==> config.mk <==
export PLATFORM = ihp-sg13g2
export DESIGN_NAME = lb_seq_player
export DESIGN_NICKNAME = d
export VERILOG_FILES = /design/src/rtl/lb_seq_pkg.sv /design/src/rtl/lb_read_align.sv /design/src/rtl/lb_seq_player.sv
export SDC_FILE = /design/constraint.sdc
export NUM_CORES = 1
export LEC_CHECK = 0
export BUFFER_PORTS_ARGS = -buffer_cell sg13g2_buf_2
export CAP_MARGIN = 30
export CORE_MARGIN = 18
export CORE_UTILIZATION = 35
export CTS_BUF_LIST = sg13g2_buf_4 sg13g2_buf_8
export CTS_CLUSTER_SIZE = 4
export DETAILED_ROUTE_END_ITERATION = 10
export MAX_ROUTING_LAYER = Metal4
export PLACE_DENSITY = 0.53
export SLEW_MARGIN = 10
export SYNTH_ARGS = -nofsm -noshare
export SYNTH_HDL_FRONTEND = slang
export SYNTH_HIERARCHICAL = 1
export SYNTH_SLANG_ARGS = --single-unit
==> constraint.sdc <==
create_clock -name lb_clk -period 2.6 [get_ports lb_clk]
set_input_delay 0.52 -clock lb_clk [delete_from_list [all_inputs] [get_ports lb_clk]]
set_output_delay 0.52 -clock lb_clk [all_outputs]
set_load 0.01 [all_outputs]
==> src/rtl/lb_seq_pkg.sv <==
// Shared types and constants for the local-bus sequence player.
package lb_seq_pkg;

    typedef enum logic [2:0] {
        IDLE,
        FETCH,
        WRITE,
        STALL,
        READ,
        DRAIN,
        DONE
    } state_t;

    localparam int STALL_ADDR_DEFAULT = 555;

endpackage

==> src/rtl/lb_read_align.sv <==
// Delays the {valid,index,last} tag of each lb_read so it lines up with lb_out.
module lb_read_align #(
    parameter int LEN_W     = 11,
    parameter int READ_PIPE = 2
) (
    input  logic             lb_clk,
    input  logic             lb_rst_n,
    input  logic             in_valid,
    input  logic [LEN_W-1:0] in_index,
    input  logic             in_last,
    output logic             out_valid,
    output logic [LEN_W-1:0] out_index,
    output logic             out_last
);

    typedef struct packed {
        logic             valid;
        logic [LEN_W-1:0] index;
        logic             last;
    } beat_t;

    beat_t pipe [READ_PIPE];

    always_ff @(posedge lb_clk or negedge lb_rst_n) begin
        if (!lb_rst_n) begin
            // NOTE: every stage is reset, not just the valid bit, so beats in flight at reset can never emerge afterwards.
            for (int i = 0; i < READ_PIPE; i++) begin
                pipe[i] <= '0;
            end
        end else begin
            pipe[0] <= '{valid: in_valid, index: in_index, last: in_last};
            for (int i = 1; i < READ_PIPE; i++) begin
                pipe[i] <= pipe[i-1];
            end
        end
    end

    assign out_valid = pipe[READ_PIPE-1].valid;
    assign out_index = pipe[READ_PIPE-1].index;
    assign out_last  = pipe[READ_PIPE-1].last;

endmodule

==> src/rtl/lb_seq_player.sv <==
// Replays a stored (addr,data) write list onto the local bus, then bursts a
// block of reads and streams the returned words out as an indexed sequence.
module lb_seq_player
    import lb_seq_pkg::*;
#(
    parameter int AW         = 17,
    parameter int DW         = 32,
    parameter int PROG_AW    = 8,
    parameter int LEN_W      = 11,
    parameter int SPACING    = 3,
    parameter int READ_PIPE  = 2,
    parameter int STALL_ADDR = STALL_ADDR_DEFAULT
) (
    input  logic               lb_clk,
    input  logic               lb_rst_n,
    input  logic               start,
    input  logic [AW-1:0]      rd_base,
    input  logic [LEN_W-1:0]   rd_len,
    output logic [PROG_AW-1:0] prog_addr,
    input  logic               prog_valid,
    input  logic [AW-1:0]      prog_ca,
    input  logic [DW-1:0]      prog_cd,
    output logic [AW-1:0]      lb_addr,
    output logic [DW-1:0]      lb_data,
    output logic               lb_write,
    output logic               lb_read,
    input  logic [DW-1:0]      lb_out,
    output logic [DW-1:0]      rd_data,
    output logic               rd_valid,
    output logic [LEN_W-1:0]   rd_index,
    output logic               rd_last,
    output logic               busy,
    output logic               done
);

    // Cycles left in a slot after the fetch and decode cycles, minus one.
    localparam logic [DW-1:0] TAIL_LOAD = (SPACING > 2) ? DW'(SPACING - 3) : '0;

    state_t             state, state_d;
    logic               fetch_ph, fetch_ph_d;
    logic [DW-1:0]      cnt, cnt_d;
    logic [PROG_AW-1:0] ptr, ptr_d;
    logic               mem_end, mem_end_d;
    logic               ending, ending_d;
    logic [AW-1:0]      base_q, base_d;
    logic [LEN_W-1:0]   len_q, len_d;
    logic [LEN_W-1:0]   idx, idx_d;
    logic               go_tail, tail_done;
    logic               idx_last;
    logic               al_valid, al_last;
    logic [LEN_W-1:0]   al_index;

    assign idx_last = (idx == len_q - LEN_W'(1));

    always_ff @(posedge lb_clk or negedge lb_rst_n) begin
        if (!lb_rst_n) begin
            state    <= IDLE;
            fetch_ph <= 1'b0;
            cnt      <= '0;
            ptr      <= '0;
            mem_end  <= 1'b0;
            ending   <= 1'b0;
            base_q   <= '0;
            len_q    <= '0;
            idx      <= '0;
        end else begin
            // NOTE: state registers use <= so every flop samples the pre-edge values of its peers.
            state    <= state_d;
            fetch_ph <= fetch_ph_d;
            cnt      <= cnt_d;
            ptr      <= ptr_d;
            mem_end  <= mem_end_d;
            ending   <= ending_d;
            base_q   <= base_d;
            len_q    <= len_d;
            idx      <= idx_d;
        end
    end

    always_comb begin
        // NOTE: every variable gets a default before the case so no path leaves one unassigned (no latches).
        state_d    = state;
        fetch_ph_d = fetch_ph;
        cnt_d      = cnt;
        ptr_d      = ptr;
        mem_end_d  = mem_end;
        ending_d   = ending;
        base_d     = base_q;
        len_d      = len_q;
        idx_d      = idx;
        go_tail    = 1'b0;
        tail_done  = 1'b0;
        lb_write   = 1'b0;
        lb_read    = 1'b0;
        lb_addr    = '0;
        lb_data    = '0;

        unique case (state)
            IDLE: begin
                if (start) begin
                    state_d    = FETCH;
                    fetch_ph_d = 1'b0;
                    ptr_d      = '0;
                    mem_end_d  = 1'b0;
                    ending_d   = 1'b0;
                    base_d     = rd_base;
                    len_d      = rd_len;
                    idx_d      = '0;
                end
            end
            // Phase 0 presents prog_addr; phase 1 sees the RAM word and decodes it.
            FETCH: begin
                fetch_ph_d = ~fetch_ph;
                if (fetch_ph) begin
                    if (!prog_valid || mem_end) begin
                        ending_d = 1'b1;
                        go_tail  = 1'b1;
                    end else begin
                        if (ptr == '1) mem_end_d = 1'b1;
                        else           ptr_d     = ptr + PROG_AW'(1);
                        if (prog_ca == AW'(STALL_ADDR)) begin
                            if (prog_cd != '0) begin
                                state_d = STALL;
                                cnt_d   = prog_cd - DW'(1);
                            end else begin
                                go_tail = 1'b1;
                            end
                        end else begin
                            lb_write = 1'b1;
                            lb_addr  = prog_ca;
                            lb_data  = prog_cd;
                            go_tail  = 1'b1;
                        end
                    end
                end
            end
            STALL: begin
                if (cnt == '0) go_tail = 1'b1;
                else           cnt_d   = cnt - DW'(1);
            end
            // WRITE is the fixed slot tail shared by writes, stalls and the end slot.
            WRITE: begin
                if (cnt == '0) tail_done = 1'b1;
                else           cnt_d     = cnt - DW'(1);
            end
            READ: begin
                lb_read = 1'b1;
                lb_addr = base_q + AW'(idx);
                if (idx_last) state_d = DRAIN;
                else          idx_d   = idx + LEN_W'(1);
            end
            DRAIN: begin
                if (al_valid && al_last) state_d = DONE;
            end
            DONE: begin
                state_d = IDLE;
            end
            default: begin
                state_d = IDLE;
            end
        endcase

        if (go_tail && SPACING > 2) begin
            state_d = WRITE;
            cnt_d   = TAIL_LOAD;
        end else if (go_tail || tail_done) begin
            if (!ending_d)         state_d = FETCH;
            else if (len_q != '0)  state_d = READ;
            else                   state_d = DONE;
        end
    end

    lb_read_align #(
        .LEN_W     (LEN_W),
        .READ_PIPE (READ_PIPE)
    ) u_align (
        .lb_clk    (lb_clk),
        .lb_rst_n  (lb_rst_n),
        .in_valid  (lb_read),
        .in_index  (lb_read ? idx : '0),
        .in_last   (lb_read && idx_last),
        .out_valid (al_valid),
        .out_index (al_index),
        .out_last  (al_last)
    );

    assign prog_addr = ptr;
    assign rd_valid  = al_valid;
    assign rd_index  = al_index;
    assign rd_last   = al_last;
    assign rd_data   = al_valid ? lb_out : '0;
    assign busy      = (state != IDLE) && (state != DONE);
    assign done      = (state == DONE);

endmodule

==> ihp-sg13g2_excerpts/config.mk <==
# Excerpt of ihp-sg13g2/config.mk
# The design's config.mk overrides what is set with ?=.
export DONT_USE_CELLS += \
sg13g2_lgcp_1 \
sg13g2_sighold \
sg13g2_slgcp_1 \
sg13g2_dfrbp_2
export MIN_ROUTING_LAYER    ?= Metal2
export MAX_ROUTING_LAYER    ?= Metal5
==> ihp-sg13g2_excerpts/tech.lef <==
# Excerpt of ihp-sg13g2/lef/sg13g2_tech.lef
LAYER Metal2
  TYPE ROUTING ;
  DIRECTION VERTICAL ;
  PITCH 0.48 ;
  WIDTH 0.20 ;
END Metal2
LAYER Metal3
  TYPE ROUTING ;
  DIRECTION HORIZONTAL ;
  PITCH 0.42 ;
  WIDTH 0.20 ;
END Metal3
LAYER Metal4
  TYPE ROUTING ;
  DIRECTION VERTICAL ;
  PITCH 0.48 ;
  WIDTH 0.20 ;
END Metal4
LAYER Metal5
  TYPE ROUTING ;
  DIRECTION HORIZONTAL ;
  PITCH 0.42 ;
  WIDTH 0.20 ;
END Metal5
# Excerpt of ihp-sg13g2/lef/sg13g2_stdcell.lef
SITE CoreSite
  CLASS CORE ;
  SIZE 0.48 BY 3.78 ;
END CoreSite
==> ihp-sg13g2_excerpts/setRC.tcl <==
# Excerpt of ihp-sg13g2/setRC.tcl
# Resistance in kohm and capacitance in pF, per um of wire. Final timing uses extracted values instead.
set_layer_rc -layer Metal2 -resistance 2.53519E-03 -capacitance 1.69121E-04
set_layer_rc -layer Metal3 -resistance 1.54329E-03 -capacitance 1.82832E-04
set_layer_rc -layer Metal4 -resistance 6.31424E-04 -capacitance 1.66454E-04
set_layer_rc -layer Metal5 -resistance 6.84051E-04 -capacitance 8.57431E-05
set_wire_rc -signal -resistance 2.07259E-03 -capacitance 1.73072E-04
set_wire_rc -clock -resistance 2.48603E-03 -capacitance 1.44812E-04
==> ihp-sg13g2_excerpts/cells.lib <==
/* Excerpt of the cell library that the flow read, with its values unchanged. Cells: for some kinds
   of gate, the type with the most instances after synthesis of run 1. It also covers part of the
   worst setup path after layout of run 1. Delay tables are given for some arcs of that path, cut to
   the rows and columns near its slews and loads. Of an arc's conditions, only those that set its
   delay on the path are kept. Other cells, attributes and tables are omitted. */
/* ihp-sg13g2/lib/sg13g2_stdcell_typ_1p20V_25C.lib */
library (sg13g2_stdcell_typ_1p20V_25C) {
  delay_model : table_lookup;
  capacitive_load_unit (1,pf);
  leakage_power_unit : "1pW";
  time_unit : "1ns";
  voltage_unit : "1V";
  nom_temperature : 25;
  nom_voltage : 1.2;
  operating_conditions (sg13g2_stdcell_typ_1p20V_25C) {
    process : 1;
    temperature : 25;
    voltage : 1.2;
  }
  lu_table_template (TIMING_DELAY_7x7ds1) {
    variable_1 : input_net_transition;
    variable_2 : total_output_net_capacitance;
  }
  cell (sg13g2_a22oi_1) {
    area : 10.8486;
    pin (Y) {
      direction : "output";
      function : "!((A1*A2)+(B1*B2))";
      max_capacitance : 0.3;
      timing () {
        related_pin : "B1";
        timing_sense : negative_unate;
        timing_type : combinational;
        when : "(A1 * !A2)";
        cell_rise (TIMING_DELAY_7x7ds1) {
          index_1 ("0.0186, 0.0966");
          index_2 ("0.001, 0.0234");
          values ( \
            "0.0570122, 0.189285", \
            "0.0875936, 0.225227" \
          );
        }
      }
    }
    pin (A1) {
      direction : "input";
      capacitance : 0.00310361;
    }
    pin (A2) {
      direction : "input";
      capacitance : 0.00309569;
    }
    pin (B1) {
      direction : "input";
      capacitance : 0.00303787;
    }
    pin (B2) {
      direction : "input";
      capacitance : 0.00301539;
    }
  }
  cell (sg13g2_and2_1) {
    area : 9.072;
    cell_leakage_power : 137.61;
    pin (X) {
      direction : "output";
      function : "(A*B)";
      max_capacitance : 0.3;
    }
    pin (A) {
      direction : "input";
      capacitance : 0.00254256;
    }
    pin (B) {
      direction : "input";
      capacitance : 0.00253612;
    }
  }
  cell (sg13g2_buf_1) {
    area : 7.2576;
    cell_leakage_power : 110.317;
    pin (X) {
      direction : "output";
      function : "A";
      max_capacitance : 0.3;
    }
    pin (A) {
      direction : "input";
      capacitance : 0.00226339;
    }
  }
  cell (sg13g2_buf_2) {
    area : 9.072;
    pin (X) {
      direction : "output";
      function : "A";
      max_capacitance : 0.6;
      timing () {
        related_pin : "A";
        timing_sense : positive_unate;
        timing_type : combinational;
        cell_rise (TIMING_DELAY_7x7ds1) {
          index_1 ("0.0186, 0.0966, 0.174");
          index_2 ("0.001, 0.0468");
          values ( \
            "0.0560683, 0.126202", \
            "0.0935084, 0.164723", \
            "0.117733, 0.190429" \
          );
        }
      }
    }
    pin (A) {
      direction : "input";
      capacitance : 0.00261926;
    }
  }
  cell (sg13g2_dfrbpq_1) {
    area : 48.9888;
    cell_leakage_power : 510.516;
    pin (Q) {
      direction : "output";
      function : "IQ";
      max_capacitance : 0.3;
      timing () {
        related_pin : "CLK";
        timing_sense : non_unate;
        timing_type : rising_edge;
        cell_fall (TIMING_DELAY_7x7ds1) {
          index_1 ("0.0186, 0.0966, 0.174");
          index_2 ("0.0234, 0.039, 0.0648");
          values ( \
            "0.209118, 0.243731, 0.300859", \
            "0.246853, 0.281603, 0.338701", \
            "0.272107, 0.306819, 0.363899" \
          );
        }
      }
    }
    pin (CLK) {
      direction : "input";
      capacitance : 0.00276968;
    }
    pin (D) {
      direction : "input";
      capacitance : 0.00141962;
    }
    pin (RESET_B) {
      direction : "input";
      capacitance : 0.00508666;
    }
    ff (IQ,IQN) {
      clear : "RESET_B'";
      clocked_on : "CLK";
      next_state : "D";
    }
  }
  cell (sg13g2_nor2_1) {
    area : 7.2576;
    cell_leakage_power : 82.9235;
    pin (Y) {
      direction : "output";
      function : "!(A+B)";
      max_capacitance : 0.3;
    }
    pin (A) {
      direction : "input";
      capacitance : 0.00304068;
    }
    pin (B) {
      direction : "input";
      capacitance : 0.00291906;
    }
  }
  cell (sg13g2_nor3_2) {
    area : 16.3296;
    pin (Y) {
      direction : "output";
      function : "!(A+B+C)";
      max_capacitance : 0.6;
      timing () {
        related_pin : "A";
        timing_sense : negative_unate;
        timing_type : combinational;
        cell_fall (TIMING_DELAY_7x7ds1) {
          index_1 ("0.0186, 0.0966, 0.174");
          index_2 ("0.001, 0.0468");
          values ( \
            "0.0262725, 0.0810748", \
            "0.0566135, 0.128272", \
            "0.0743555, 0.164919" \
          );
        }
      }
    }
    pin (A) {
      direction : "input";
      capacitance : 0.00575969;
    }
    pin (B) {
      direction : "input";
      capacitance : 0.0057518;
    }
    pin (C) {
      direction : "input";
      capacitance : 0.00557185;
    }
  }
  cell (sg13g2_o21ai_1) {
    area : 9.072;
    cell_leakage_power : 126.64;
    pin (Y) {
      direction : "output";
      function : "!((A1+A2)*B1)";
      max_capacitance : 0.3;
      timing () {
        related_pin : "A1";
        timing_sense : negative_unate;
        timing_type : combinational;
        cell_fall (TIMING_DELAY_7x7ds1) {
          index_1 ("0.0186, 0.0966, 0.174");
          index_2 ("0.001, 0.0234");
          values ( \
            "0.0463427, 0.141384", \
            "0.0732122, 0.176555", \
            "0.089886, 0.206298" \
          );
        }
      }
    }
    pin (A1) {
      direction : "input";
      capacitance : 0.00337155;
    }
    pin (A2) {
      direction : "input";
      capacitance : 0.0033406;
    }
    pin (B1) {
      direction : "input";
      capacitance : 0.00320963;
    }
  }
}
== Word-level counts from Yosys, hierarchy flattened ==
Cells that the tools add are included.
Word-level totals
  register bits after elaboration: 111
  output and inout port bits: 106
Cells by class
  add/sub/neg operators: 6
  equal/unequal tests: 29
  multiplexer cells: 59
  bitwise gates (word level): 1
  reductions and logical operators: 22
Operators with widths (count)
  two-way mux 32 bit: 11
  case mux 32 bit (2 select lines): 1
  subtractor 32 x 1 -> 32 bit, second input constant: 2
  two-way mux 17 bit: 3
  case mux 17 bit (2 select lines): 1
  two-way mux 11 bit: 3
  logical NOT 32 bit: 1
  two-way mux 8 bit: 4
  nonzero test 32 bit: 1
  two-way mux 3 bit: 10
  inequality test 4 bit, second input constant: 7
  case mux 11 bit (2 select lines): 1
  two-way mux 1 bit: 18
  inequality test 3 bit, second input constant: 6
  adder 17 x 11 -> 17 bit: 1
  == test 17 x 10 -> 1 bit, second input constant: 1
  case mux 8 bit (2 select lines): 1
  case mux 3 bit (5 select lines): 1
  inequality test 2 bit, second input constant: 6
  adder 11 x 1 -> 11 bit, second input constant: 1
  == test 11 bit: 1
  nonzero test 11 bit: 1
  subtractor 11 x 1 -> 11 bit, second input constant: 1
  AND reduction 5 bit: 2
  other kinds (20): 32

== Depth between registers and ports, before layout ==
Gate-level depths: netlist of run 1.
  depth after elaboration: 9
  gate-level depth with buffers: 12
  depth with buffers taken out: 9

== Modules after synthesis ==
Netlist of run 1, hierarchy kept.
By module, submodules not included
  lb_seq_player: instances 1, cells an instance 886, area an instance 12196.9 um^2, seq. area each 4164.0 um^2
  lb_read_align: instances 1, cells an instance 37, area an instance 1353.5 um^2, seq. area each 1273.7 um^2

== Least setup slack after synthesis of run 1 ==
No wires, ideal clock.
  path type: input to register
  start point: input prog_cd[0]
  end point: register cnt[19]
  data arrival time: 1.902 ns
  data required time: 2.472 ns
  path slack: 0.569 ns
  stages on the path: 11
  buffers on the path: 3
  cells stage by stage: buf_4 -> or4_1 -> buf_2 -> or4_1 -> mux2_2 -> buf_4 -> nor3_2 -> nor2b_1 -> xor2_1 -> a22oi_1 -> o21ai_1
On the way
  word-level cells in the longest chain between the ends: 8
  elaborated cells between the ends (all ways): 20
  those cells by class: add/sub: 1; eq/ne: 5; mux: 11; reduce/logical: 3
RTL lines
  from (decl): RTL line lb_seq_player.sv:22  | input logic [DW-1:0] prog_cd,
  branches (longest 8 deep; another with subtractor 32 x 1 -> 32 bit)
  to (signal assigned): RTL line lb_seq_player.sv:70  | cnt <= cnt_d;
  to (decl): RTL line lb_seq_player.sv:41  | logic [DW-1:0] cnt, cnt_d;
Several ways; the timed one is not identified. The select of a mux whose other input is x is not followed.
A chain may end at the register's enable or synchronous reset.

== Worst setup path after layout of run 1 ==
  start point: register base_q[0]
  end point: output lb_addr[15]
On the way
  word-level cells in the longest chain between the ends: 2
RTL lines
  from (decl): RTL line lb_seq_player.sv:45  | logic [AW-1:0] base_q, base_d;
  from (signal assigned): RTL line lb_seq_player.sv:74  | base_q <= base_d;
  adder 17 x 11 -> 17 bit: RTL line lb_seq_player.sv:148  | lb_addr = base_q + AW'(idx);
  case mux 17 bit (2 select lines): RTL line lb_seq_player.sv:98  | unique case (state)
  to (decl): RTL line lb_seq_player.sv:23  | output logic [AW-1:0] lb_addr,
Every way passes these cells.

== Cells and area after synthesis of run 1, for the excerpt's cell types ==
Cells by type
  dfrbpq_1: count 111, area of all instances 5437.8 um^2
  o21ai_1: count 102, area of all instances 925.3 um^2
  nor2_1: count 89, area of all instances 645.9 um^2
  and2_1: count 85, area of all instances 771.1 um^2
  buf_1: count 68, area of all instances 493.5 um^2
  a22oi_1: count 35, area of all instances 379.7 um^2
  buf_2: count 13, area of all instances 117.9 um^2
  nor3_2: count 4, area of all instances 65.3 um^2
  types not in the excerpt (26): count 416, area of all instances 4713.8 um^2
  all cells: count 923, area of all instances 13550.4 um^2

== Worst setup path after layout of run 1, arc by arc ==
Extracted parasitics: loads include the wires, and delays are computed at the effective capacitance, not at the whole load.
Launch
  path type: register to output
  clock arrival at the launching flip-flop: 0.2349 ns
Arc by arc
  dfrbpq_1: pins CLK to Q, edge in and out rise to fall, wire delay to the input 0.0000 ns, input transition 0.0333 ns, fanout 5, load capacitance 0.0269 pF, cell delay 0.2236 ns
  a21o_1: pins A2 to X, edge in and out fall to fall, wire delay to the input 0.0005 ns, input transition 0.0881 ns, fanout 2, load capacitance 0.0084 pF, cell delay 0.1497 ns
  a221oi_1: pins B2 to Y, edge in and out fall to rise, wire delay to the input 0.0000 ns, input transition 0.0420 ns, fanout 1, load capacitance 0.0033 pF, cell delay 0.1370 ns
  buf_2: pins A to X, edge in and out rise to rise, wire delay to the input 0.0000 ns, input transition 0.1122 ns, fanout 2, load capacitance 0.0156 pF, cell delay 0.1211 ns
  nor3_2: pins A to Y, edge in and out rise to fall, wire delay to the input 0.0003 ns, input transition 0.0450 ns, fanout 2, load capacitance 0.0091 pF, cell delay 0.0473 ns
  nor3_2: pins A to Y, edge in and out fall to rise, wire delay to the input 0.0000 ns, input transition 0.0461 ns, fanout 3, load capacitance 0.0150 pF, cell delay 0.1416 ns
  o21ai_1: pins A1 to Y, edge in and out rise to fall, wire delay to the input 0.0002 ns, input transition 0.1318 ns, fanout 3, load capacitance 0.0120 pF, cell delay 0.1342 ns
  a22oi_1: pins B1 to Y, edge in and out fall to rise, wire delay to the input 0.0001 ns, input transition 0.0954 ns, fanout 4, load capacitance 0.0190 pF, cell delay 0.1974 ns
  buf_4: pins A to X, edge in and out rise to rise, wire delay to the input 0.0004 ns, input transition 0.1931 ns, fanout 8, load capacitance 0.0305 pF, cell delay 0.1728 ns
  buf_1: pins A to X, edge in and out rise to rise, wire delay to the input 0.0002 ns, input transition 0.0522 ns, fanout 1, load capacitance 0.0044 pF, cell delay 0.0742 ns
  o21ai_1: pins A1 to Y, edge in and out rise to fall, wire delay to the input 0.0000 ns, input transition 0.0288 ns, fanout 1, load capacitance 0.0047 pF, cell delay 0.0657 ns
  nand3_1: pins B to Y, edge in and out fall to rise, wire delay to the input 0.0000 ns, input transition 0.0471 ns, fanout 1, load capacitance 0.0041 pF, cell delay 0.0491 ns
  buf_2: pins A to X, edge in and out rise to rise, wire delay to the input 0.0000 ns, input transition 0.0408 ns, fanout 1, load capacitance 0.0133 pF, cell delay 0.0856 ns
End of the path
  data arrival time: 1.8362 ns
  data required time: 2.0800 ns
  path slack: 0.2438 ns

==> flow_summary.html, run 1 <==
<table>
<tr><th>Metric</th><th>Value</th></tr>
<tr><th colspan="2">Clocking</th></tr>
<tr><td>Maximum level of the CTS H-tree</td><td>4</td></tr>
<tr><td>Worst-Skew Late Latency</td><td>240 ps</td></tr>
<tr><td>Post-CTS Hold Fix Bufs</td><td>0</td></tr>
<tr><td>Total number of clock tree sinks</td><td>111</td></tr>
<tr><td>Cell chosen for the clock root</td><td>buf_8</td></tr>
<tr><td>CTS buffer count</td><td>17</td></tr>
<tr><td>Clock edge transition at the registers on the reported setup and hold paths</td><td>30 ps</td></tr>
<tr><td>Clock Path Buffers</td><td>2</td></tr>
<tr><td>TritonCTS clock tree</td><td>built</td></tr>
<tr><th colspan="2">Setup path</th></tr>
<tr><td>Kind of launch point of the worst setup path</td><td>register</td></tr>
<tr><td>Data required time of the worst path</td><td>2080 ps</td></tr>
<tr><td>Endpoint type of the worst setup path</td><td>output port</td></tr>
<tr><td>Master of the slowest instance on the critical path</td><td>dfrbpq_1</td></tr>
<tr><td>Chain of cells forming the critical path</td><td>a21o_1 -&gt; a221oi_1 -&gt; buf_2 -&gt; nor3_2 -&gt; nor3_2 -&gt; o21ai_1 -&gt; a22oi_1 -&gt; buf_4 -&gt; buf_1 -&gt; o21ai_1 -&gt; nand3_1 -&gt; buf_2</td></tr>
<tr><td>Crit path max fanout</td><td>8</td></tr>
<tr><td>WP data arrival</td><td>1840 ps</td></tr>
<tr><td>Largest stage delay, worst path</td><td>220 ps</td></tr>
<tr><td>Type of the setup path with the least slack</td><td>reg2out</td></tr>
<tr><th colspan="2">STA</th></tr>
<tr><td>Highest attainable clock frequency</td><td>0.424 GHz</td></tr>
<tr><td>Setup repair after global routing missed its margin</td><td>false</td></tr>
<tr><td>Worst relative slew slack</td><td>85.8%</td></tr>
<tr><td>Fin Clk Skew</td><td>5.36 ps</td></tr>
<tr><td>Number of max-fanout violations in the final report</td><td>1</td></tr>
<tr><td>Measured slew at the worst slew-check pin</td><td>355 ps</td></tr>
<tr><td>Final worst path period share</td><td>90.6%</td></tr>
<tr><td>Final-report max-slew violation count</td><td>0</td></tr>
<tr><td>Min Tclk post-route</td><td>2360 ps</td></tr>
<tr><td>Final total negative setup slack</td><td>0 ps</td></tr>
<tr><td>Count of final setup violators</td><td>0</td></tr>
<tr><td>Hold Slack</td><td>195 ps</td></tr>
<tr><td>Hold Fails Final Rpt</td><td>0</td></tr>
<tr><th colspan="2">Die</th></tr>
<tr><td>Count of pins on the block boundary</td><td>219</td></tr>
<tr><td>Horiz. Die Dim</td><td>233 um</td></tr>
<tr><td>Height of the chip</td><td>233 um</td></tr>
<tr><td>Floorplan Core Area</td><td>37800 um^2</td></tr>
<tr><td>Area of the die</td><td>54200 um^2</td></tr>
<tr><td>Well-Tap Cells</td><td>0</td></tr>
<tr><td>Effective utilization at floorplan</td><td>35.8%</td></tr>
<tr><td>Number of cell rows</td><td>51</td></tr>
<tr><th colspan="2">Drt</th></tr>
<tr><td>Number of DRC violations after detailed-routing iteration 0</td><td>380</td></tr>
<tr><td>Routed wire length</td><td>32500 um</td></tr>
<tr><td>First-pass detailed-route iteration total</td><td>4</td></tr>
<tr><td>Vias</td><td>6988</td></tr>
<tr><td>DRC Markers</td><td>0</td></tr>
<tr><td>Average wire length per cell after detail routing</td><td>27.9 um</td></tr>
<tr><td>Antenna-violating nets left</td><td>0</td></tr>
<tr><td>Mean number of vias per cell</td><td>5.99</td></tr>
<tr><th colspan="2">Power</th></tr>
<tr><td>Static power due to leakage</td><td>1440 nW</td></tr>
<tr><td>Largest vdd supply drop</td><td>10800 uV</td></tr>
<tr><td>Power per standard cell area</td><td>438 nW/um^2</td></tr>
<tr><th colspan="2">Layout</th></tr>
<tr><td>Area of the multi-input gates</td><td>7190 um^2</td></tr>
<tr><td>Number of antenna repair diodes</td><td>0</td></tr>
<tr><td>Count of fill cells added during filler insertion</td><td>2417</td></tr>
<tr><td>Total Nets Final</td><td>1280</td></tr>
<tr><td>Fraction of layout cells with a size suffix above 1</td><td>22.0%</td></tr>
<tr><td>Relative area change from synthesis to final layout</td><td>17.5%</td></tr>
<tr><td>Storage cell area</td><td>5440 um^2</td></tr>
<tr><th colspan="2">Synthesis</th></tr>
<tr><td>Sequential cell area fraction in the yosys report</td><td>40.1%</td></tr>
<tr><td>Synth top area share</td><td>40.1%</td></tr>
<tr><td>Area of the mapped netlist</td><td>13600 um^2</td></tr>
<tr><td>Distinct cells, synth</td><td>34</td></tr>
<tr><td>Dominant cells by area after synthesis</td><td>dfrbpq_1 (40%), o21ai_1 (6.8%), mux2_1 (6.3%), and2_1 (5.7%), nor2_1 (4.8%)</td></tr>
<tr><td>FF+latch count, synth</td><td>111</td></tr>
<tr><td>Nets in the synthesized netlist</td><td>1036</td></tr>
<tr><td>Yosys warnings</td><td>4</td></tr>
<tr><td>Mean Syn Cell Area</td><td>14.7 um^2</td></tr>
<tr><td>Gate Count Post-Synth</td><td>923</td></tr>
<tr><td>Library cell with the largest summed area after synthesis</td><td>dfrbpq_1</td></tr>
<tr><th colspan="2">Global routing</th></tr>
<tr><td>Total global routing track utilization</td><td>10.9%</td></tr>
<tr><td>Global-route wire length before repair</td><td>49400 um</td></tr>
<tr><td>Remaining global-route overflow</td><td>0</td></tr>
<tr><td>Largest net degree at the start of global routing</td><td>17</td></tr>
<tr><td>Number of antenna violations at the first check in global routing</td><td>0</td></tr>
<tr><td>Via count of the first global-routing pass</td><td>7240</td></tr>
<tr><th colspan="2">Place</th></tr>
<tr><td>HPWL after detailed placement</td><td>26600 um</td></tr>
<tr><td>Weighted congestion at the end of routability-driven global placement</td><td>0.708</td></tr>
<tr><td>IO Port Bufs</td><td>218</td></tr>
<tr><th colspan="2">Status</th></tr>
<tr><td>Result of the run</td><td>finished, violations left</td></tr>
<tr><td>Violated checks</td><td>fanout limit</td></tr>
<tr><th colspan="2">Run</th></tr>
<tr><td>Number of max-capacitance violations reported</td><td>0</td></tr>
<tr><th colspan="2">Hold path</th></tr>
<tr><td>Worst hold path type</td><td>reg2reg</td></tr>
</table>
area by class of cell:
type	count	area share (%)
clock buffers	17	2.52
clock inverters	1	0.0342
inverters	38	1.30
multi-input cells	686	45.1
flip-flops and latches	111	34.1
repair buffers	313	16.9
power breakdown:
| group | internal, mW | total [mW] | switching [mW] |
|---|---|---|---|
| clock network | 0.479 | 0.900 | 0.421 |
| registers | 2.98 | 3.30 | 0.313 |
| logic | 1.18 | 2.77 | 1.59 |
what timing repair did:
item | in CTS | in global routing
setup buffers | 0 | 5
hold endpoints to repair | 0 | 0
resized for setup | 0 | 3
endpoints found under the setup margin | 0 | 4
cells in the final DEF, fill, tap and decap left out, types with 2 or more instances in the layout:
master / count
a22oi_1: 35
nand2_1: 48
xor2_1: 24
nor4_1: 12
and2_1: 85
buf_1: 88
and3_1: 2
nand3b_1: 3
o21ai_1: 102
or4_1: 19
nand4_1: 11
or3_1: 8
nor2_1: 89
buf_8: 17
a21o_1: 9
mux2_1: 47
nor3_1: 23
nor2b_1: 18
nand2b_1: 16
buf_2: 224
nor3_2: 6
a21oi_1: 42
a221oi_1: 4
xnor2_1: 39
inv_1: 39
dfrbpq_1: 111
nor4_2: 5
or2_1: 11
nand3_1: 23
and4_1: 2
critical path: cells and delay by family, from the launching register on:
| family | cells | cell delay [ps] |
|---|---|---|
| AOI/OAI and AO/OA | 5 | 690 |
| DFF | 1 | 220 |
| buffers and inverters | 4 | 450 |
| and+or+nand+nor | 3 | 240 |
path summary, 6_finish.rpt:
check | slack (ps) | startpoint | end | cells after the start
max in group asynchronous | 1430 | lb_rst_n | u_align/out_index[6] | 4
worst max register to register | 480 | len_q[0] | idx[10] | 8
worst min register to register | 190 | u_align/pipe[15] | u_align/out_index[1] | 0
worst min-delay path | 190 | u_align/pipe[15] | u_align/out_index[1] | 0
worst max-delay path | 240 | base_q[0] | lb_addr[15] | 12
min in group asynchronous | 550 | lb_rst_n | base_q[6] | 1
metal layers:
layer / up-vias / global-route usage [%] / wire, um
Metal5: - / - / 0
Metal3: 99 / 12.9 / 15000
Metal1: 3720 / - / -
Metal4: 0 / 0.274 / 836
Metal2: 3169 / 18.8 / 16600
Yosys cell counts:
| cell | instances |
|---|---|
| or2_1 | 11 |
| inv_1 | 38 |
| buf_2 | 13 |
| a21oi_2 | 1 |
| dfrbpq_1 | 111 |
| nor4_1 | 12 |
| nand2_1 | 48 |
| nor2_1 | 89 |
| and3_1 | 2 |
| nor4_2 | 5 |
| buf_8 | 2 |
| nor3_2 | 4 |
| or4_1 | 19 |
| mux2_2 | 1 |
| or3_1 | 8 |
| buf_1 | 68 |
| o21ai_1 | 102 |
| xor2_1 | 24 |
| nor3_1 | 25 |
| nand3_1 | 23 |
| a21o_1 | 9 |
| a21oi_1 | 42 |
| a221oi_1 | 4 |
| nand4_1 | 11 |
| nor2b_1 | 18 |
| mux2_1 | 47 |
| nand2_2 | 1 |
| nand3b_1 | 3 |
| a22oi_1 | 35 |
| buf_4 | 5 |
| and4_1 | 2 |
| nand2b_1 | 16 |
| and2_1 | 85 |
| xnor2_1 | 39 |
cell families after synthesis:
group	after synthesis	synth area share (%)
AOI/OAI and AO/OA	193	13.8
muxes	48	6.44
DFF	111	40.1
xor gates and xnor gates	63	6.75
and+or+nand+nor	382	25.9
buffers and inverters	126	6.92
through the flow:
stage          cells  area, um^2  utilization, %  setup WS (ps)  total power [mW]
6_report        1166       15900            42.1            244              6.97
5_1_grt         1166       15900            42.1           58.3              7.44
4_1_cts         1161       15900            41.9           77.9              7.01
3_5_place_dp    1143       15500            40.9            217              6.09
3_3_place_gp    1143       15500            40.9            202              6.10
2_1_floorplan    923       13600               -            569              5.33
state kept, by name, indices dropped and copies added, names as in the netlist:
register / flops
ending: 1
prog_addr: 8
state: 3
u_align/pipe: 13
u_align/out_index: 11
u_align/out_valid: 1
idx: 11
u_align/out_last: 1
mem_end: 1
cnt: 32
fetch_ph: 1
base_q: 17
len_q: 11
(Power assumes the default switching activity.)
==> inputs of run 2 (changes only) <==
Settings changed: GPL_TIMING_DRIVEN set to 0.
==> run 2 against run 1 <==
  * The run still ends with fanout limit unresolved
  * Final cell count is 5.7% higher
  * Count of clock-buffer cells in the layout stayed put
  * Die area stayed put
  * Non-clock buffer count is 67 higher
  * Highest routed layer unchanged
  * Sequential share of layout area is 1.3 points lower
==> flow_summary.html, run 2 (same netlist as run 1, synthesis figures left out) <==
<table>
<tr><th>Metric</th><th>Value</th></tr>
<tr><th colspan="2">Power</th></tr>
<tr><td>Cell-internal power</td><td>4.83 mW</td></tr>
<tr><td>Clock network fraction of design power</td><td>12.2%</td></tr>
<tr><td>Largest vdd supply drop</td><td>9100 uV</td></tr>
<tr><td>Power spent charging and discharging nets</td><td>2.57 mW</td></tr>
<tr><td>Seq pwr share</td><td>43.7%</td></tr>
<tr><td>Power per standard cell area</td><td>446 nW/um^2</td></tr>
<tr><td>Design Power</td><td>7.40 mW</td></tr>
<tr><td>Net Sw Frac</td><td>34.7%</td></tr>
<tr><td>Logic gate share of total power</td><td>44.1%</td></tr>
<tr><td>Static power due to leakage</td><td>1410 nW</td></tr>
<tr><th colspan="2">Global routing</th></tr>
<tr><td>Global-route wire length before repair</td><td>54900 um</td></tr>
<tr><td>Largest net degree at the start of global routing</td><td>17</td></tr>
<tr><td>Number of antenna violations at the first check in global routing</td><td>0</td></tr>
<tr><td>Via count of the first global-routing pass</td><td>7580</td></tr>
<tr><td>Total global routing track utilization</td><td>12.3%</td></tr>
<tr><td>Remaining global-route overflow</td><td>0</td></tr>
<tr><th colspan="2">Layout</th></tr>
<tr><td>Relative area change from synthesis to final layout</td><td>22.4%</td></tr>
<tr><td>Number of antenna repair diodes</td><td>0</td></tr>
<tr><td>Post-layout instance count excluding filler cells</td><td>1233</td></tr>
<tr><td>Largest register FFs</td><td>32</td></tr>
<tr><td>Util after Layout</td><td>43.8%</td></tr>
<tr><td>Total Nets Final</td><td>1347</td></tr>
<tr><td>Fraction of layout cells with a size suffix above 1</td><td>23.4%</td></tr>
<tr><td>Most common cell after layout, fill and taps aside</td><td>buf_2</td></tr>
<tr><td>Top flop regs</td><td>cnt: 32 flops, base_q: 17 flops, u_align/pipe: 13 flops</td></tr>
<tr><td>Most frequent cells in the layout</td><td>buf_2 (239), buf_1 (128), dfrbpq_1 (110)</td></tr>
<tr><td>Largest reg by FF count</td><td>cnt</td></tr>
<tr><td>Finished Cell Area</td><td>16600 um^2</td></tr>
<tr><th colspan="2">STA</th></tr>
<tr><td>Count of final setup violators</td><td>0</td></tr>
<tr><td>Fin Clk Skew</td><td>5.65 ps</td></tr>
<tr><td>Hold Fails Final Rpt</td><td>0</td></tr>
<tr><td>Worst relative slew slack</td><td>85.1%</td></tr>
<tr><td>Final worst path period share</td><td>94.4%</td></tr>
<tr><td>Final-report max-slew violation count</td><td>0</td></tr>
<tr><td>Measured slew at the worst slew-check pin</td><td>374 ps</td></tr>
<tr><td>Highest attainable clock frequency</td><td>0.407 GHz</td></tr>
<tr><td>Min Tclk post-route</td><td>2450 ps</td></tr>
<tr><td>Number of max-fanout violations in the final report</td><td>1</td></tr>
<tr><th colspan="2">Clocking</th></tr>
<tr><td>Clock Path Buffers</td><td>2</td></tr>
<tr><td>Clock edge transition at the registers on the reported setup and hold paths</td><td>30 ps</td></tr>
<tr><td>Cell chosen for the clock root</td><td>buf_8</td></tr>
<tr><td>Maximum level of the CTS H-tree</td><td>4</td></tr>
<tr><td>Post-CTS Hold Fix Bufs</td><td>0</td></tr>
<tr><td>Worst-Skew Late Latency</td><td>240 ps</td></tr>
<tr><td>Total number of clock tree sinks</td><td>111</td></tr>
<tr><td>TritonCTS clock tree</td><td>built</td></tr>
<tr><td>CTS buffer count</td><td>17</td></tr>
<tr><th colspan="2">Place</th></tr>
<tr><td>IO Port Bufs</td><td>216</td></tr>
<tr><td>HPWL after detailed placement</td><td>30200 um</td></tr>
<tr><td>Weighted congestion at the end of routability-driven global placement</td><td>0.715</td></tr>
<tr><td>Post-DP Area</td><td>16000 um^2</td></tr>
<tr><td>Post-Place Cells</td><td>1201</td></tr>
<tr><th colspan="2">Die</th></tr>
<tr><td>Horiz. Die Dim</td><td>233 um</td></tr>
<tr><td>Height of the chip</td><td>233 um</td></tr>
<tr><td>Number of cell rows</td><td>51</td></tr>
<tr><td>Floorplan Core Area</td><td>37800 um^2</td></tr>
<tr><td>Well-Tap Cells</td><td>0</td></tr>
<tr><td>Area of the die</td><td>54200 um^2</td></tr>
<tr><td>Count of pins on the block boundary</td><td>219</td></tr>
<tr><td>Effective utilization at floorplan</td><td>35.8%</td></tr>
<tr><th colspan="2">Drt</th></tr>
<tr><td>Average wire length per cell after detail routing</td><td>30.1 um</td></tr>
<tr><td>Mean number of vias per cell</td><td>5.96</td></tr>
<tr><td>DRC Markers</td><td>0</td></tr>
<tr><td>Number of DRC violations after detailed-routing iteration 0</td><td>355</td></tr>
<tr><td>First-pass detailed-route iteration total</td><td>4</td></tr>
<tr><td>Vias</td><td>7351</td></tr>
<tr><td>Antenna-violating nets left</td><td>0</td></tr>
<tr><td>Routed wire length</td><td>37100 um</td></tr>
<tr><th colspan="2">Setup path</th></tr>
<tr><td>Type of the setup path with the least slack</td><td>reg2out</td></tr>
<tr><td>Endpoint type of the worst setup path</td><td>output port</td></tr>
<tr><td>Data required time of the worst path</td><td>2080 ps</td></tr>
<tr><td>WP data arrival</td><td>1930 ps</td></tr>
<tr><td>Crit path max fanout</td><td>8</td></tr>
<tr><td>Buf/Inv on CP</td><td>10</td></tr>
<tr><td>Cell seen most often among critical-path stages</td><td>buf_1</td></tr>
<tr><td>Cell class contributing the biggest share of worst-path delay</td><td>buffers and inverters</td></tr>
<tr><td>Master of the slowest instance on the critical path</td><td>dfrbpq_2</td></tr>
<tr><td>Largest stage delay, worst path</td><td>200 ps</td></tr>
<tr><td>Chain of cells forming the critical path</td><td>buf_8 -&gt; a21o_1 -&gt; a221oi_1 -&gt; buf_2 -&gt; nor3_2 -&gt; nor3_2 -&gt; buf_1 -&gt; buf_1 -&gt; buf_1 -&gt; buf_1 -&gt; buf_1 -&gt; buf_1 -&gt; buf_1 -&gt; nor2_1 -&gt; xnor2_1 -&gt; o21ai_1 -&gt; buf_2</td></tr>
<tr><td>Kind of launch point of the worst setup path</td><td>register</td></tr>
<tr><th colspan="2">Hold path</th></tr>
<tr><td>Worst hold path type</td><td>reg2reg</td></tr>
<tr><th colspan="2">Status</th></tr>
<tr><td>Violated checks</td><td>fanout limit</td></tr>
<tr><td>Result of the run</td><td>finished, violations left</td></tr>
<tr><th colspan="2">Run</th></tr>
<tr><td>Number of max-capacitance violations reported</td><td>0</td></tr>
</table>
[run 2: changes by cell type in the layout (fill, tap and decap cells not counted), moves of 2 or more]
cell,delta
buf_1,+40
buf_4,+8
nor2_1,-2
buf_2,+15
buf_8,+4
nor2_2,+2
[run 2: per-stage QoR]
| stage | TNS, ps | hold WS (ps) | setup WS [ps] |
|---|---|---|---|
| global route | -15.2 | 196 | -15.2 |
| CTS | 0 | 193 | 30.2 |
| finish | 0 | 193 | 145 |
| floorplan | 0 | 184 | 569 |
| global placement | -6760 | 185 | -253 |
| detailed placement | -9710 | 184 | -356 |
[run 2: power by group through the flow]
stage	Sequential (mW)	Clock [mW]	Combinational, mW
final	3.24	0.901	3.26
after global routing	3.28	0.990	3.60
after CTS	3.23	0.925	3.23
after detailed placement	3.26	0	3.19
after global placement	3.26	0	3.01
after floorplan	3.18	0	2.15
[run 2: metal layers]
| metal | wire, um | vias to the layer above | part of all wire, % | GRT usage (%) |
|---|---|---|---|---|
| Metal5 | 0 | - | 0 | - |
| Metal1 | - | 3847 | - | - |
| Metal2 | 18500 | 3366 | 50 | 21.1 |
| Metal4 | 948 | 0 | 2.6 | 0.145 |
| Metal3 | 17600 | 138 | 47 | 15.0 |
[run 2: what timing repair did]
item | CTS | global route
pin swaps | 3 | 7
setup buffers | 3 | 13
resized for setup | 19 | 12
endpoints found under the setup margin | 46 | 43
gates cloned | 0 | 0
[run 2: final timing paths]
kind / start / endpoint / slack (ps) / depth (start not counted)
max: idx[0] / lb_addr[8] / 150 / 17
min: u_align/pipe[13] / u_align/out_last / 190 / 0
max reg2reg: state[1] / cnt[21] / 250 / 16
min reg2reg: u_align/pipe[13] / u_align/out_last / 190 / 0
max in group asynchronous: lb_rst_n / prog_addr[6] / 1020 / 5
min in group asynchronous: lb_rst_n / u_align/pipe[23] / 880 / 3
[run 2: final cells by class]
class / count / area, um^2
repair buffers: 294 / 2590
clock buffers: 17 / 401
flip-flops and latches: 111 / 5440
multi-input cells: 686 / 7200
plain buffers: 86 / 729
inverters: 38 / 212
fillers: 2379 / 21300
clock inverters: 1 / 5.44
[run 2: worst reg2reg max path, stage by stage (launching register included)]
cell	delay, ps
dfrbpq_1	170
buf_2	70
buf_2	130
nor2_2	50
buf_1	110
nand2_1	50
buf_1	90
buf_1	270
buf_1	190
buf_1	240
nand3_1	110
buf_1	120
buf_1	130
buf_1	230
a21oi_1	120
o21ai_1	80
o21ai_1	50
==> inputs of run 3 (changes only) <==
Settings changed: CAP_MARGIN 30 to not set, SETUP_SLACK_MARGIN set to 0.15.
==> run 3 against run 2 <==
  * The flow still finishes with violations (fanout limit)
  * Count of clock-buffer cells in the layout unchanged
  * Non-clock buffer count up 12
  * First-iteration DRC count up 4.8%
  * Final area rose by 1.1%
  * Sequential cell count stayed put
  * Setup slack improved by 37 ps
  * Hold slack hardly changed
  * Highest routed layer unchanged
==> flow_summary.html, run 3 (same netlist as run 1, synthesis figures left out) <==
<table>
<tr><th>Metric</th><th>Value</th></tr>
<tr><th colspan="2">Clocking</th></tr>
<tr><td>Clock Path Buffers</td><td>2</td></tr>
<tr><td>Total number of clock tree sinks</td><td>111</td></tr>
<tr><td>Maximum level of the CTS H-tree</td><td>4</td></tr>
<tr><td>Worst-Skew Late Latency</td><td>240 ps</td></tr>
<tr><td>CTS buffer count</td><td>17</td></tr>
<tr><td>Cell chosen for the clock root</td><td>buf_8</td></tr>
<tr><td>TritonCTS clock tree</td><td>built</td></tr>
<tr><td>Clock edge transition at the registers on the reported setup and hold paths</td><td>30 ps</td></tr>
<tr><th colspan="2">Die</th></tr>
<tr><td>Area of the die</td><td>54200 um^2</td></tr>
<tr><td>Count of pins on the block boundary</td><td>219</td></tr>
<tr><td>Height of the chip</td><td>233 um</td></tr>
<tr><td>Number of cell rows</td><td>51</td></tr>
<tr><td>Effective utilization at floorplan</td><td>35.8%</td></tr>
<tr><td>Well-Tap Cells</td><td>0</td></tr>
<tr><td>Floorplan Core Area</td><td>37800 um^2</td></tr>
<tr><td>Horiz. Die Dim</td><td>233 um</td></tr>
<tr><th colspan="2">Drt</th></tr>
<tr><td>Routed wire length</td><td>37300 um</td></tr>
<tr><td>First-pass detailed-route iteration total</td><td>4</td></tr>
<tr><td>Number of DRC violations after detailed-routing iteration 0</td><td>372</td></tr>
<tr><td>Average wire length per cell after detail routing</td><td>29.9 um</td></tr>
<tr><td>DRC Markers</td><td>0</td></tr>
<tr><td>Antenna-violating nets left</td><td>0</td></tr>
<tr><td>Mean number of vias per cell</td><td>5.95</td></tr>
<tr><td>Vias</td><td>7406</td></tr>
<tr><th colspan="2">STA</th></tr>
<tr><td>Count of final setup violators</td><td>0</td></tr>
<tr><td>Final-report max-slew violation count</td><td>0</td></tr>
<tr><td>Hold Fails Final Rpt</td><td>0</td></tr>
<tr><td>Highest attainable clock frequency</td><td>0.414 GHz</td></tr>
<tr><td>Min Tclk post-route</td><td>2420 ps</td></tr>
<tr><td>Setup repair after global routing missed its margin</td><td>true</td></tr>
<tr><td>PnR worst setup slack</td><td>182 ps</td></tr>
<tr><td>Worst relative slew slack</td><td>85.2%</td></tr>
<tr><td>Measured slew at the worst slew-check pin</td><td>372 ps</td></tr>
<tr><td>Fin Clk Skew</td><td>5.46 ps</td></tr>
<tr><td>Final worst path period share</td><td>93.0%</td></tr>
<tr><td>Number of max-fanout violations in the final report</td><td>1</td></tr>
<tr><th colspan="2">Setup path</th></tr>
<tr><td>WP data arrival</td><td>1900 ps</td></tr>
<tr><td>Largest stage delay, worst path</td><td>170 ps</td></tr>
<tr><td>Cell seen most often among critical-path stages</td><td>buf_1</td></tr>
<tr><td>Kind of launch point of the worst setup path</td><td>register</td></tr>
<tr><td>Master of the slowest instance on the critical path</td><td>dfrbpq_1</td></tr>
<tr><td>Data required time of the worst path</td><td>2080 ps</td></tr>
<tr><td>Endpoint type of the worst setup path</td><td>output port</td></tr>
<tr><td>Chain of cells forming the critical path</td><td>buf_2 -&gt; buf_8 -&gt; a21o_1 -&gt; a221oi_1 -&gt; buf_2 -&gt; nor3_2 -&gt; nor3_2 -&gt; buf_1 -&gt; buf_1 -&gt; buf_1 -&gt; buf_1 -&gt; buf_1 -&gt; buf_1 -&gt; nor2_2 -&gt; xnor2_1 -&gt; o21ai_1 -&gt; buf_2</td></tr>
<tr><td>Type of the setup path with the least slack</td><td>reg2out</td></tr>
<tr><td>Crit path max fanout</td><td>4</td></tr>
<tr><th colspan="2">Global routing</th></tr>
<tr><td>Global-route wire length before repair</td><td>55000 um</td></tr>
<tr><td>Via count of the first global-routing pass</td><td>7582</td></tr>
<tr><td>Number of antenna violations at the first check in global routing</td><td>0</td></tr>
<tr><td>Largest net degree at the start of global routing</td><td>17</td></tr>
<tr><td>Remaining global-route overflow</td><td>0</td></tr>
<tr><td>Total global routing track utilization</td><td>12.3%</td></tr>
<tr><th colspan="2">Place</th></tr>
<tr><td>Weighted congestion at the end of routability-driven global placement</td><td>0.715</td></tr>
<tr><td>HPWL after detailed placement</td><td>30200 um</td></tr>
<tr><td>Pre-CTS setup slack</td><td>-356 ps</td></tr>
<tr><td>IO Port Bufs</td><td>216</td></tr>
<tr><th colspan="2">Layout</th></tr>
<tr><td>Largest register FFs</td><td>32</td></tr>
<tr><td>Relative area change from synthesis to final layout</td><td>23.7%</td></tr>
<tr><td>Util after Layout</td><td>44.3%</td></tr>
<tr><td>Top flop regs</td><td>cnt: 32 flops, base_q: 17 flops, u_align/pipe: 13 flops</td></tr>
<tr><td>Most frequent cells in the layout</td><td>buf_2 (242), buf_1 (129), dfrbpq_1 (111)</td></tr>
<tr><td>Most common cell after layout, fill and taps aside</td><td>buf_2</td></tr>
<tr><td>Fraction of layout cells with a size suffix above 1</td><td>24.2%</td></tr>
<tr><td>Total Nets Final</td><td>1359</td></tr>
<tr><td>Number of antenna repair diodes</td><td>0</td></tr>
<tr><td>Largest reg by FF count</td><td>cnt</td></tr>
<tr><th colspan="2">Power</th></tr>
<tr><td>Power spent charging and discharging nets</td><td>2.58 mW</td></tr>
<tr><td>Cell-internal power</td><td>4.86 mW</td></tr>
<tr><td>Logic gate share of total power</td><td>44.4%</td></tr>
<tr><td>Power per standard cell area</td><td>444 nW/um^2</td></tr>
<tr><td>Largest vdd supply drop</td><td>5700 uV</td></tr>
<tr><td>Static power due to leakage</td><td>1400 nW</td></tr>
<tr><td>Clock network fraction of design power</td><td>12.1%</td></tr>
<tr><td>Seq pwr share</td><td>43.5%</td></tr>
<tr><td>Net Sw Frac</td><td>34.7%</td></tr>
<tr><th colspan="2">Status</th></tr>
<tr><td>Violated checks</td><td>fanout limit</td></tr>
<tr><td>Result of the run</td><td>finished, violations left</td></tr>
<tr><th colspan="2">Hold path</th></tr>
<tr><td>Worst hold path type</td><td>reg2reg</td></tr>
<tr><th colspan="2">Run</th></tr>
<tr><td>Number of max-capacitance violations reported</td><td>0</td></tr>
</table>
-- run 3: stage by stage --
stage                     cells  area [um^2]  setup TNS [ps]  power [mW]  hold slack (ps)
final                      1245        16800               0        7.44              193
after global routing       1245        16800               0        7.91              196
after CTS                  1226        16500               0        7.41              193
after detailed placement   1201        16000           -9710        6.45              184
after global placement     1139        15500           -6760        6.27              185
after floorplan             923        13600               0        5.33              184
-- run 3: worst paths after layout --
check / endpoint / depth (start not counted) / from / slack [ps]
worst max-delay path: lb_addr[8] / 17 / idx[0] / 180
worst min-delay path: u_align/out_last / 0 / u_align/pipe[13] / 190
worst max register to register: cnt[21] / 16 / state[1] / 360
worst min register to register: u_align/out_last / 0 / u_align/pipe[13] / 190
max in group asynchronous: prog_addr[6] / 5 / lb_rst_n / 1050
min in group asynchronous: u_align/pipe[23] / 3 / lb_rst_n / 870
-- run 3: layer usage --
layer   vias to the layer above  wire, um  GRT usage (%)
Metal5                        -         0              -
Metal4                        0      1010          0.145
Metal3                      146     17600           15.0
Metal2                     3383     18700           21.1
Metal1                     3877         -              -
-- run 3: timing repair --
| item | in CTS | in global routing |
|---|---|---|
| pin swaps | 7 | 16 |
| hold buffers | 0 | 0 |
| setup buffers | 7 | 19 |
| setup endpoints to repair | 64 | 55 |
| gates resized for setup | 28 | 26 |
-- run 3: area by class of cell --
type / count / area (um^2)
clock inverters: 1 / 5.44
flip-flops and latches: 111 / 5440
fillers: 2374 / 21100
plain buffers: 88 / 766
multi-input cells: 686 / 7220
inverters: 38 / 212
repair buffers: 304 / 2730
clock buffers: 17 / 401
-- run 3: power by group through the flow --
stage / sequential (mW) / clock (mW) / combinational, mW
floorplan: 3.18 / 0 / 2.15
global placement: 3.26 / 0 / 3.01
detailed placement: 3.26 / 0 / 3.19
CTS: 3.24 / 0.925 / 3.25
global route: 3.28 / 0.990 / 3.64
finish: 3.23 / 0.903 / 3.30
-- run 3: critical path: cells and delay by family, from the launching register on --
| kind | cells | cell delay, ps |
|---|---|---|
| AO/OA/AOI/OAI | 3 | 330 |
| XOR/XNOR | 1 | 100 |
| buffers and inverters | 10 | 840 |
| flip-flops | 1 | 170 |
| AND/OR/NAND/NOR | 3 | 230 |
